**config.mk**
```make
export PLATFORM = asap7
export DESIGN_NAME = cc_speed_tick_gen
export DESIGN_NICKNAME = d
export VERILOG_FILES = /design/src/rtl/cc_speed_tick_gen.sv
export SDC_FILE = /design/constraint.sdc
export NUM_CORES = 1
export LEC_CHECK = 0
export BUFFER_PORTS_ARGS = -buffer_cell BUFx3_ASAP7_75t_R
export CAP_MARGIN = 20
export CORE_AREA = 3 3 17.3 17.5
export CORNER = TC
export CTS_CLUSTER_SIZE = 20
export DETAILED_ROUTE_END_ITERATION = 7
export DIE_AREA = 0 0 20.3 20.5
export PLACE_DENSITY_LB_ADDON = 0.05
export SYNTH_ARGS = -nofsm -noshare
export SYNTH_HDL_FRONTEND = slang
export SYNTH_SLANG_ARGS = --single-unit
```
**constraint.sdc**
```tcl
# times in ps, capacitances in fF
create_clock -name CC_SPEEDTICKGEN_CLOCK_50 -period 379 [get_ports CC_SPEEDTICKGEN_CLOCK_50]
set_input_delay 0 -clock CC_SPEEDTICKGEN_CLOCK_50 [delete_from_list [all_inputs] [get_ports CC_SPEEDTICKGEN_CLOCK_50]]
set_output_delay 0 -clock CC_SPEEDTICKGEN_CLOCK_50 [all_outputs]
set_load 1 [all_outputs]
```
**src/rtl/cc_speed_tick_gen.sv**
```systemverilog
// Multi-lane speed tick generator: lane c emits a one-cycle active-low tick every (P >> c) clocks,
// where P is picked by the game level. Optional macro CC_SPEEDTICKGEN_FASTSIM_EN shortens all periods.
module cc_speed_tick_gen #(
   parameter int unsigned DATAWIDTH     = 27,
   parameter int unsigned CHANNELS      = 4,
   parameter int unsigned PERIOD_L1     = 32'd16777216,
   parameter int unsigned PERIOD_L2     = 32'd14638608,
   parameter int unsigned PERIOD_L3     = 32'd11000000,
   parameter int unsigned PERIOD_L4     = 32'd8000000,
   parameter int unsigned FASTSIM_SHIFT = 16
) (
   input  logic                CC_SPEEDTICKGEN_CLOCK_50,
   input  logic                CC_SPEEDTICKGEN_RESET_InLow,
   input  logic [2:0]          CC_SPEEDTICKGEN_level_InBUS,
   input  logic                CC_SPEEDTICKGEN_pause_InHigh,
   output logic [CHANNELS-1:0] CC_SPEEDTICKGEN_T0_OutBUS,
   output logic [7:0]          CC_SPEEDTICKGEN_tickcount_OutBUS,
   output logic                CC_SPEEDTICKGEN_active_OutHigh
);

`ifdef CC_SPEEDTICKGEN_FASTSIM_EN
   localparam bit fastsim_on = 1'b1;
`else
   localparam bit fastsim_on = 1'b0;
`endif

   localparam int unsigned eff_shift = fastsim_on ? FASTSIM_SHIFT : 0;
   localparam logic [DATAWIDTH-1:0] min_period = DATAWIDTH'(2);

   // Truncate to the datapath width first, then apply the debug shift and its clamp.
   function automatic logic [DATAWIDTH-1:0] scale_period(input int unsigned period);
      logic [DATAWIDTH-1:0] p;
      p = DATAWIDTH'(period) >> eff_shift;
      if (fastsim_on && (p < min_period)) begin
         p = min_period;
      end
      return p;
   endfunction

   localparam logic [DATAWIDTH-1:0] period_l1 = scale_period(PERIOD_L1);
   localparam logic [DATAWIDTH-1:0] period_l2 = scale_period(PERIOD_L2);
   localparam logic [DATAWIDTH-1:0] period_l3 = scale_period(PERIOD_L3);
   localparam logic [DATAWIDTH-1:0] period_l4 = scale_period(PERIOD_L4);

   logic [2:0]           level_q;
   logic [DATAWIDTH-1:0] cnt_q [CHANNELS];
   logic [DATAWIDTH-1:0] cnt_d [CHANNELS];
   logic [CHANNELS-1:0]  t0_q, t0_d;
   logic [7:0]           tickcount_q, tickcount_d;
   logic                 active_q, active_d;

   logic [DATAWIDTH-1:0] base_period;
   logic [DATAWIDTH-1:0] lane_last [CHANNELS];
   logic                 level_change;
   logic                 level_valid;
   logic                 run;

   always_comb begin
      case (level_q)
         3'd2:    base_period = period_l2;
         3'd3:    base_period = period_l3;
         3'd4:    base_period = period_l4;
         default: base_period = period_l1;
      endcase
   end

   // Terminal count per lane: (P >> c) clamped to 2, minus one.
   always_comb begin
      for (int c = 0; c < CHANNELS; c++) begin
         logic [DATAWIDTH-1:0] lane_period;
         lane_period = base_period >> c;
         if (lane_period < min_period) begin
            lane_period = min_period;
         end
         lane_last[c] = lane_period - DATAWIDTH'(1);
      end
   end

   assign level_change = (CC_SPEEDTICKGEN_level_InBUS != level_q);
   assign level_valid  = (level_q >= 3'd1) && (level_q <= 3'd4);
   assign run          = level_valid && !CC_SPEEDTICKGEN_pause_InHigh;

   always_comb begin
      for (int c = 0; c < CHANNELS; c++) begin
         cnt_d[c] = cnt_q[c];
         t0_d[c]  = 1'b1;
         if (level_change) begin
            cnt_d[c] = '0;
         end else if (run) begin
            if (cnt_q[c] == lane_last[c]) begin
               cnt_d[c] = '0;
               t0_d[c]  = 1'b0;
            end else begin
               cnt_d[c] = cnt_q[c] + DATAWIDTH'(1);
            end
         end
      end
   end

   always_comb begin
      tickcount_d = tickcount_q;
      if (level_change) begin
         tickcount_d = 8'd0;
      end else if (!t0_d[0]) begin
         tickcount_d = tickcount_q + 8'd1;
      end
      active_d = run;
   end

   always_ff @(posedge CC_SPEEDTICKGEN_CLOCK_50 or negedge CC_SPEEDTICKGEN_RESET_InLow) begin
      if (!CC_SPEEDTICKGEN_RESET_InLow) begin
         level_q     <= 3'd0;
         t0_q        <= '1;
         tickcount_q <= 8'd0;
         active_q    <= 1'b0;
         for (int c = 0; c < CHANNELS; c++) begin
            cnt_q[c] <= '0;
         end
      end else begin
         level_q     <= CC_SPEEDTICKGEN_level_InBUS;
         t0_q        <= t0_d;
         tickcount_q <= tickcount_d;
         active_q    <= active_d;
         for (int c = 0; c < CHANNELS; c++) begin
            cnt_q[c] <= cnt_d[c];
         end
      end
   end

   assign CC_SPEEDTICKGEN_T0_OutBUS        = t0_q;
   assign CC_SPEEDTICKGEN_tickcount_OutBUS = tickcount_q;
   assign CC_SPEEDTICKGEN_active_OutHigh   = active_q;

`ifndef SYNTHESIS
   // A lane period of at least two clocks means ticks can never be back-to-back.
   for (genvar c = 0; c < CHANNELS; c++) begin : g_no_b2b
      assert property (@(posedge CC_SPEEDTICKGEN_CLOCK_50)
                       disable iff (!CC_SPEEDTICKGEN_RESET_InLow)
                       !t0_q[c] |=> t0_q[c]);
   end
`endif

endmodule
```
==> results of run 1 <==
layout make-up:
class / count / area (sq um) / area share
Clock buffer: 19 / 3.78 / 0.0263
Timing Repair Buffer: 182 / 16.7 / 0.116
Tap cell: 104 / 3.03 / 0.0211
Tie cell: 124 / 5.42 / 0.0378
Inverter: 85 / 3.78 / 0.0263
Clock inverter: 13 / 2.93 / 0.0204
Multi-Input combinational cell: 591 / 60.8 / 0.424
Sequential cell: 124 / 47.0 / 0.328
routing by layer:
metal  vias to the layer above  routed length [microns]  global-route usage
M7                           -                        0                   0
M6                           0                        0                   0
M5                           0                       36              0.0136
M4                          37                      319              0.0222
M3                         631                     1370               0.158
M2                        5145                      942               0.175
M1                        3417                        -                   -
critical path, stage by stage, from the launching register on:
cell,delay (ps)
DFFASRHQNx1,61
OR5x1,53
OR2x2,28
OR5x1,50
OR3x1,42
OR2x2,29
OR4x1,49
XOR2x2,38
AND2x2,19
final timing paths:
kind | endpoint | start | slack [ps] | cells after the start
max reg2reg | cnt_q[75] | cnt_q[58] | -10 | 8
min | level_q[1] | CC_SPEEDTICKGEN_level_InBUS[1] | 6 | 6
max | cnt_q[75] | cnt_q[58] | -10 | 8
min in group asynchronous | CC_SPEEDTICKGEN_T0_OutBUS[0] | CC_SPEEDTICKGEN_RESET_InLow | 13 | 7
max in group asynchronous | cnt_q[15] | CC_SPEEDTICKGEN_RESET_InLow | 279 | 8
min reg2reg | cnt_q[102] | cnt_q[102] | 61 | 1
sequential cells by signal (all words and copies together) (netlist names):
| name | flops |
|---|---|
| level_q | 3 |
| CC_SPEEDTICKGEN_tickcount_OutBUS | 8 |
| CC_SPEEDTICKGEN_T0_OutBUS | 4 |
| cnt_q | 108 |
| CC_SPEEDTICKGEN_active_OutHigh | 1 |
per-stage QoR:
stage | utilization | power, mW | setup slack (ps)
final | 0.717 | 0.751 | -10.5
after global routing | 0.717 | 0.771 | -17.9
after CTS | 0.704 | 0.746 | -9.90
after detailed placement | 0.656 | 0.312 | -5.34
after global placement | 0.656 | 0.311 | -3.30
after floorplan | - | 0.285 | -36.2
where the power goes:
part | internal, mW | leakage (nW) | switching (mW)
registers | 0.217 | 17.8 | 0.00141
logic | 0.0419 | 99.3 | 0.0601
clock network | 0.230 | 7.48 | 0.201
cell families after synthesis:
logic type / synth area share
other: 0.000384
and+or+nand+nor: 0.314
AOI/OAI and AO/OA: 0.146
DFF: 0.413
xor gates and xnor gates: 0.0648
buffers and inverters: 0.0608
adders and majority gates: 0.00115
cells in the final DEF (no fill, tap or decap), drive strengths merged, types with 7 or more instances in the layout:
cell type / count
BUF: 201
DFFASRHQN: 124
TIEHI: 124
INV: 91
OR3: 76
AND3: 68
AO21: 61
NAND2: 52
AND2: 42
OR4: 35
OR2: 35
XOR2: 34
OA21: 31
OAI21: 26
AND4: 23
OR5: 19
NOR2: 19
XNOR2: 12
AND5: 12
OA211: 10
AOI21: 9
AO32: 9
CKINVDC: 7
repair_timing:
item	in CTS	in global routing
endpoints found under the hold margin	81	0
pin swaps	9	21
setup endpoints to repair	15	41
hold buffers	26	0
cloned	1	2
setup buffers	6	16
==> summary.md, run 1 <==
| Metric | Value |
|---|---|
| Status | `finished with violations` |
| Failing checks | `setup timing` |
| CTS Root Cell | `BUFx4` |
| Nets | `roughly 1100` |
| Req. time, crit path | `roughly 450 ps` |
| Share of cells above drive strength 1 | `0.344` |
| TritonCTS clock tree | `built` |
| Setup TNS | `-20.1 ps` |
| Grt total ovfl | `0` |
| Yosys warnings | `1` |
| Worst setup SP type | `flop` |
| Row count | `52` |
| Asr flop ratio synth | `1.00` |
| Post-DP Area | `131 sq um` |
| Hold slack | `5.51 ps` |
| GP Congestion | `roughly 0.60` |
| CP Class | `reg -> reg` |
| Top-count cell post-synth | `DFFASRHQNx1` |
| Port-buffer cells | `18` |
| Arr. time, crit path | `around 460 ps` |
| Sequential fraction of the synthesis area | `0.413` |
| Antenna Cells | `0` |
| CTS buffer count | `17` |
| Post-route ant nets | `0` |
| Synth top cells by count | `DFFASRHQNx1 (124), INVx1 (83), OR3x1 (76)` |
| Inst Count DP | `around 1200` |
| Rel. slew slack | `0.407` |
| Die Height | `between 20 and 25 microns` |
| Clk Latency, worst-skew pair | `slightly below 90 ps` |
| FMAX | `around 2.6 GHz` |
| Clk pin slew, worst setup/hold paths | `around 17 ps` |
| Final Non-Filler Cells | `1242` |
| Chip width | `20.3 microns` |
| Final period utilization | `1.03` |
| RSZ-0062 raised after global routing | `yes` |
| Final instance area | `about 140 sq um` |
| LEAKAGE | `~120 nW` |
| Clk_skew | `between 6 and 7 ps` |
| Primary FF master, synth | `DFFASRHQNx1` |
| Least-Margin Pin Slew | `around 190 ps` |
| # DRC | `0` |
| CP Capture Type | `flop` |
| Power Dens Cells | `5230 mW/mm^2` |
| Synth top area cells | `DFFASRHQNx1 (41%), OR3x1 (5.8%), AND3x1 (5.2%)` |
| DRT Pass-1 Iters | `4` |
| Synth Cell Area | `~110 sq um` |
| # Max-Cap Violations | `0` |
| Global-route wire length before repair | `4170 microns` |
| Min cycle time layout | `around 390 ps` |
| Die ar. | `416 sq um` |
| Endpoints failing setup | `3` |
| Clock Tree Buf Depth | `2` |
| IO Count | `19` |
| Initial Utilization | `0.569` |
| CTS Sinks | `roughly 120` |
| Drt wl/cell | `2.15 microns` |
| Hold WC Path Type | `in -> reg` |
| Cell count after synthesis | `842` |
| Total core area | `200 sq um` |
| P&R area growth vs syn | `26.0%` |
| DPL Wire Length | `1910 microns` |
| H-tree depth | `4` |
| Synth top area share | `0.413` |
| Avg Vias per Cell | `7.43` |
| Synthesized flop and latch total | `124` |
| Tot GR Track Use | `0.0763` |
| Worst VDD drop | `0.00368 V` |
| Syn Area/Cell | `around 0.14 sq um` |
| Filler Cell Count | `between 1000 and 1500` |
| Iter 0 DRT Violations | `300` |
| Count of pins over their slew limit | `0` |
| Vias | `~9200` |
| Distinct cells, synth | `35` |
| Yosys top cell by area | `DFFASRHQNx1` |
| Max FO, Critical Path | `4` |
| Largest net degree at the start of global routing | `between 60 and 70` |
| Final WS setup | `-10.5 ps` |
| Final Hold Fails | `0` |
| Post-Route WL | `about 2700 microns` |
| Number of global-route vias before repair | `about 8000` |
Power figures use the tool's default switching activity.
==> inputs of run 2 (changes only) <==
--- a/config.mk
+++ b/config.mk
@@ -7,11 +7,13 @@
 export LEC_CHECK = 0
 export BUFFER_PORTS_ARGS = -buffer_cell BUFx3_ASAP7_75t_R
 export CAP_MARGIN = 20
-export CORE_AREA = 3 3 17.3 17.5
+export CELL_PAD_IN_SITES_DETAIL_PLACEMENT = 1
+export CELL_PAD_IN_SITES_GLOBAL_PLACEMENT = 1
+export CORE_AREA = 3 3 18.9 19.1
 export CORNER = TC
 export CTS_CLUSTER_SIZE = 20
 export DETAILED_ROUTE_END_ITERATION = 7
-export DIE_AREA = 0 0 20.3 20.5
+export DIE_AREA = 0 0 21.9 22.1
 export PLACE_DENSITY_LB_ADDON = 0.05
 export SYNTH_ARGS = -nofsm -noshare
 export SYNTH_HDL_FRONTEND = slang
==> run 2 against run 1 <==
The flow still finishes with violations (setup timing). Largest cell class unchanged. Hold slack got worse by 0.62 ps. Wire length increased by 14%. Power decreased by 1.9%. Die area increased by 16%.
==> summary.md, run 2 (same netlist as run 1, synthesis figures left out) <==
| Metric | Value |
|---|---|
| P_int | `0.470 mW (-3.9%)` |
| Crit path max-delay family | `simple AND/OR/NAND/NOR gates` |
| Multi-input combinational cell area | `61.1 sq um (+0.50%)` |
| Clock Power Share | `0.560 (-0.014)` |
| Vias | `9409 (+1.9%)` |
| H-tree depth | `4 (unchanged)` |
| TritonCTS clock tree | `built` |
| CP Class | `reg -> reg` |
| Flop pwr share | `0.296 (+0.006)` |
| Grt total ovfl | `0 (unchanged)` |
| Overall power | `0.737 mW (-1.9%)` |
| Final Hold Fails | `0 (unchanged)` |
| Post-Route WL | `3050 microns (+14%)` |
| Switching share of total power | `0.362 (+0.0132)` |
| Nets | `1144 (+1.1%)` |
| Endpoints failing setup | `20 (+17)` |
| Hold WC Path Type | `in -> reg` |
| Clk_skew | `6.70 ps (+0.410 ps)` |
| Setup TNS | `-89.0 ps (-69.0 ps)` |
| CTS Root Cell | `BUFx4` |
| FMAX | `2.57 GHz (+0.25%)` |
| Clock Tree Buf Depth | `2 (unchanged)` |
| Rel. slew slack | `0.624 (+0.216)` |
| Antenna Cells | `0 (unchanged)` |
| Count of pins over their slew limit | `0 (unchanged)` |
| CTS Sinks | `124 (unchanged)` |
| # DRC | `0 (unchanged)` |
| Clk Latency, worst-skew pair | `87 ps (about the same)` |
| Share of cells above drive strength 1 | `0.354 (+0.00914)` |
| Max reg flops | `108 (unchanged)` |
| # Max-Cap Violations | `0 (unchanged)` |
| Req. time, crit path | `446 ps (about the same)` |
| NetSw | `0.267 mW (+1.9%)` |
| Most frequent cells in the layout | `BUFx3 (146), DFFASRHQNx1 (124), TIEHIx1 (124)` |
| Chip width | `21.9 microns (+7.9%)` |
| Largest Register | `cnt_q` |
| CP Buf/Inv Count | `0 (unchanged)` |
| Most common cell after layout, fill and taps aside | `BUFx3` |
| Final WS setup | `-9.49 ps (+0.962 ps)` |
| Final period utilization | `1.03 (-0.00254)` |
| Avg Vias per Cell | `7.43 (about the same)` |
| Failing checks | `setup timing` |
| Filler Cell Count | `1812 (+77%)` |
| Final Core Density | `0.583 (-0.133)` |
| Status | `finished with violations` |
| CP peak stage delay | `61 ps (about the same)` |
| Cells along the critical path | `OR5x1, OR2x2, OR5x1, OR3x1, OR2x2, OR4x1, XOR2x2, AND2x2` |
| P&R area growth vs syn | `27.3%` |
| Min cycle time layout | `388 ps (-0.962 ps)` |
| Row count | `58 (+12%)` |
| DPL Wire Length | `2150 microns (+13%)` |
| Max FO, Critical Path | `4 (unchanged)` |
| Port-buffer cells | `18 (unchanged)` |
| Die Height | `22.1 microns (+7.8%)` |
| Slowest cell on the critical path | `DFFASRHQNx1` |
| Largest net degree at the start of global routing | `55 (-18%)` |
| LEAKAGE | `127 nW (+2.2%)` |
| Least-Margin Pin Slew | `120 ps (-69.3 ps)` |
| Hold slack | `4.90 ps (-0.618 ps)` |
| CP Capture Type | `flop` |
| CTS buffer count | `17 (unchanged)` |
| Worst setup SP type | `flop` |
| Number of global-route vias before repair | `8835 (+7.4%)` |
| Iter 0 DRT Violations | `259 (-14%)` |
| Global-route wire length before repair | `4640 microns (+11%)` |
| Initial Utilization | `0.458 (-0.111)` |
| Post-route ant nets | `0 (unchanged)` |
| Arr. time, crit path | `456 ps (about the same)` |
| Tot GR Track Use | `0.0732 (-0.00308)` |
| Drt wl/cell | `2.41 microns (+12%)` |
| Register Area | `47.0 sq um (unchanged)` |
| RSZ-0062 raised after global routing | `yes` |
| IO Count | `19 (unchanged)` |
| Clk pin slew, worst setup/hold paths | `16 ps (about the same)` |
| Worst VDD drop | `0.00273 V (-26%)` |
| Die ar. | `484 sq um (+16%)` |
| Power Dens Cells | `5080 mW/mm^2 (-2.9%)` |
| Gate power share | `0.144 (+0.008)` |
| GP Congestion | `0.574 (-5.0%)` |
| Total core area | `249 sq um (+24%)` |
| DRT Pass-1 Iters | `4 (unchanged)` |
run 2: tightest hold or removal path, delay by kind of cell:
| family | cells | cell delay (ps) |
|---|---|---|
| buffers and inverters | 6 | 103 |
run 2: what timing repair did:
item | 4_1_cts | 5_1_grt
setup buffers | 14 | 19
cloned | 0 | 6
hold endpoints to repair | 69 | 1
hold buffers | 24 | 1
setup endpoints to repair | 25 | 48
pin swaps | 18 | 43
run 2: power by group through the flow:
stage	logic (mW)	clock network, mW	registers (mW)
floorplan	0.0616	0	0.224
global placement	0.0897	0	0.224
detailed placement	0.0906	0	0.224
CTS	0.0974	0.415	0.218
global route	0.111	0.429	0.218
finish	0.106	0.413	0.218
run 2: routing by layer:
layer,wire length (microns),track usage,share of wire
M2,1120,0.159,0.37
M3,1620,0.161,0.53
M4,264,0.0186,0.086
M5,48,0.0133,0.016
M6,0,0,0
M7,0,0,0
run 2: final cells by class:
class,count,share of cell area
flip-flops and latches,124,0.324
well taps,116,0.0233
inverters,85,0.0261
multi-input cells,591,0.422
repair buffers,195,0.124
clock inverters,15,0.0196
tie cells,124,0.0374
clock buffers,17,0.0232
run 2: through the flow:
stage	setup WS, ps	cells	area [sq um]
finish	-9.49	1267	145
global route	-19.3	1267	145
detailed placement	-16.6	1171	132
global placement	-7.66	1171	132
CTS	-13.4	1241	141
floorplan	-36.2	965	120
run 2: worst paths after layout:
check,startpoint,endpoint,slack [ps],depth (start not counted)
max in group asynchronous,CC_SPEEDTICKGEN_RESET_InLow,CC_SPEEDTICKGEN_T0_OutBUS[1],258,8
hold / removal,CC_SPEEDTICKGEN_level_InBUS[1],level_q[1],5,6
min in group asynchronous,CC_SPEEDTICKGEN_RESET_InLow,CC_SPEEDTICKGEN_T0_OutBUS[3],8,7
setup / recovery,cnt_q[54],cnt_q[75],-9,8
hold reg to reg,cnt_q[102],cnt_q[102],61,1
setup reg to reg,cnt_q[54],cnt_q[75],-9,8
==> inputs of run 3 (changes only) <==
--- a/config.mk
+++ b/config.mk
@@ -14,7 +14,7 @@
 export CTS_CLUSTER_SIZE = 20
 export DETAILED_ROUTE_END_ITERATION = 7
 export DIE_AREA = 0 0 21.9 22.1
-export PLACE_DENSITY_LB_ADDON = 0.05
+export PLACE_DENSITY = 0.87
 export SYNTH_ARGS = -nofsm -noshare
 export SYNTH_HDL_FRONTEND = slang
 export SYNTH_SLANG_ARGS = --single-unit
==> run 3 against run 2 <==
The flow finishes with violations (hold timing, setup timing). Maximum frequency decreased by 2.9%. First-iteration DRC count rose by 25%. Final cell count rose by 1.2%. Setup slack worse by 12 ps. Design area up 0.77%. Clock power is essentially flat. Clock skew fell by 0.51 ps. Highest routed layer unchanged.
==> summary.md, run 3 (same netlist as run 1, synthesis figures left out) <==
| Metric | Value |
|---|---|
| Req. time, crit path | `446 ps (about the same)` |
| Tot GR Track Use | `0.0781 (+0.00489)` |
| FMAX | `2.50 GHz (-2.9%)` |
| Slowest cell on the critical path | `DFFASRHQNx1` |
| Iter 0 DRT Violations | `325 (+25%)` |
| Crit path max-delay family | `simple AND/OR/NAND/NOR gates` |
| Power Dens Cells | `5120 mW/mm^2 (+0.80%)` |
| Most used cell along the critical path | `OR4x1` |
| Cells along the critical path | `OR4x1, OR5x1, OR3x1, OR2x2, OR4x1, OR4x1, XOR2x2, AND2x4` |
| Arr. time, crit path | `467 ps (+11 ps)` |
| Post-DP Area | `132 sq um (+0.38%)` |
| Grt total ovfl | `0 (unchanged)` |
| CP Class | `reg -> reg` |
| Failing checks | `hold timing, setup timing` |
| Port-buffer cells | `18 (unchanged)` |
| H-tree depth | `4 (unchanged)` |
| CTS buffer count | `17 (unchanged)` |
| Row count | `58 (unchanged)` |
| Most common cell after layout, fill and taps aside | `BUFx3` |
| Largest net degree at the start of global routing | `41 (-25%)` |
| Vias | `10200 (+8.5%)` |
| Worst setup SP type | `flop` |
| Chip width | `21.9 microns (unchanged)` |
| Post-route ant nets | `0 (unchanged)` |
| LEAKAGE | `130 nW (+2.1%)` |
| TritonCTS clock tree | `built` |
| Antenna Cells | `0 (unchanged)` |
| Final Core Density | `0.588 (+0.00452)` |
| Die Height | `22.1 microns (unchanged)` |
| DRT Pass-1 Iters | `5 (+1)` |
| Die ar. | `484 sq um (unchanged)` |
| CP Buf/Inv Count | `0 (unchanged)` |
| RSZ-0062 raised after global routing | `yes` |
| Avg Vias per Cell | `7.97 (+7.3%)` |
| Worst VDD drop | `0.00250 V (-8.5%)` |
| Initial Utilization | `0.458 (unchanged)` |
| Status | `finished with violations` |
| CP peak stage delay | `72 ps (+11 ps)` |
| Drt wl/cell | `2.80 microns (+16%)` |
| Most frequent cells in the layout | `BUFx3 (156), DFFASRHQNx1 (124), TIEHIx1 (124)` |
| Endpoints failing setup | `41 (+110%)` |
| Count of pins over their slew limit | `0 (unchanged)` |
| Largest Register | `cnt_q` |
| Clk pin slew, worst setup/hold paths | `19 ps (+3 ps)` |
| Number of global-route vias before repair | `9022 (+2.1%)` |
| # Max-Cap Violations | `0 (unchanged)` |
| Nets | `1159 (+1.3%)` |
| IO Count | `19 (unchanged)` |
| Filler Cell Count | `1783 (-1.6%)` |
| CTS Root Cell | `BUFx4` |
| CP Capture Type | `flop` |
| DPL Wire Length | `2030 microns (-5.2%)` |
| GP Congestion | `0.582 (+1.4%)` |
| Final Hold Fails | `9 (+9)` |
| Rel. slew slack | `0.443 (-0.180)` |
| Hold slack | `-3.56 ps (-8.46 ps)` |
| Total core area | `249 sq um (unchanged)` |
| Global-route wire length before repair | `4890 microns (+5.5%)` |
| Final instance area | `146 sq um (+0.77%)` |
| Clk_skew | `6.19 ps (-0.509 ps)` |
| CTS Sinks | `124 (unchanged)` |
| Max FO, Critical Path | `4 (unchanged)` |
| Post-Route WL | `3600 microns (+18%)` |
| Min cycle time layout | `400 ps (+11.6 ps)` |
| Pre-CTS WS | `-12.8 ps (+3.81 ps)` |
| Share of cells above drive strength 1 | `0.368 (+0.0143)` |
| P&R area growth vs syn | `28.3%` |
| Clock Tree Buf Depth | `2 (unchanged)` |
| Final period utilization | `1.06 (+0.0306)` |
| # DRC | `0 (unchanged)` |
| Overall power | `0.748 mW (+1.6%)` |
| Final WS setup | `-21.1 ps (-11.6 ps)` |
| Hold WC Path Type | `in -> async` |
| Max reg flops | `108 (unchanged)` |
| Least-Margin Pin Slew | `178 ps (+57.7 ps)` |
| Clk Latency, worst-skew pair | `87 ps (about the same)` |
[run 3: path summary, 6_finish.rpt]
path | from | endpoint | slack (ps) | depth (start not counted)
max in group asynchronous | CC_SPEEDTICKGEN_RESET_InLow | CC_SPEEDTICKGEN_T0_OutBUS[0] | 248 | 6
min | CC_SPEEDTICKGEN_RESET_InLow | cnt_q[26] | -4 | 5
min in group CC_SPEEDTICKGEN_CLOCK_50 | CC_SPEEDTICKGEN_pause_InHigh | cnt_q[55] | 8 | 6
max | cnt_q[81] | cnt_q[107] | -21 | 8
max reg2reg | cnt_q[81] | cnt_q[107] | -21 | 8
min reg2reg | cnt_q[102] | cnt_q[102] | 63 | 1
[run 3: layout make-up]
class	instances	area (sq um)	share of cell area
clock inverters	14	1.59	0.0109
repair buffers	210	19.5	0.133
tie cells	124	5.42	0.0371
multi-input cells	591	61.8	0.423
inverters	85	3.85	0.0263
clock buffers	18	3.57	0.0244
flip-flops and latches	124	47.0	0.322
well taps	116	3.38	0.0231
[run 3: worst register-to-register path: cells and delay by family (launching register included)]
kind	cells	stage delay (ps)
xor gates and xnor gates	1	36
DFF	1	72
and+or+nand+nor	7	273
[run 3: report_power, final]
group	total (mW)	internal, mW	switching, mW	leakage (nW)
Sequential	0.218	0.217	0.00138	17.8
Combinational	0.115	0.0480	0.0673	105
Clock	0.415	0.217	0.199	7.02
Total	0.748	0.481	0.267	130
[run 3: repair_timing]
item,in CTS,in global routing
pin swaps,14,41
resized for setup,11,44
setup endpoints to repair,43,63
setup buffers,12,27
hold buffers,25,0
cloned,1,5
endpoints found under the hold margin,103,0
[run 3: layer usage]
layer | vias to the layer above | wire, microns | global-route usage
M2 | 5800 | 1140 | 0.170
M5 | 0 | 76 | 0.0165
M3 | 864 | 1920 | 0.170
M7 | - | 0 | 0
M6 | 0 | 0 | 0
M1 | 3472 | - | -
M4 | 77 | 450 | 0.0200
[run 3: stage by stage]
| stage | setup TNS (ps) | instances |
|---|---|---|
| 2_1_floorplan | -143 | 965 |
| 3_5_place_dp | -61.8 | 1180 |
| 6_report | -236 | 1282 |
| 3_3_place_gp | -11.8 | 1180 |
| 4_1_cts | -82.0 | 1250 |
| 5_1_grt | -538 | 1282 |
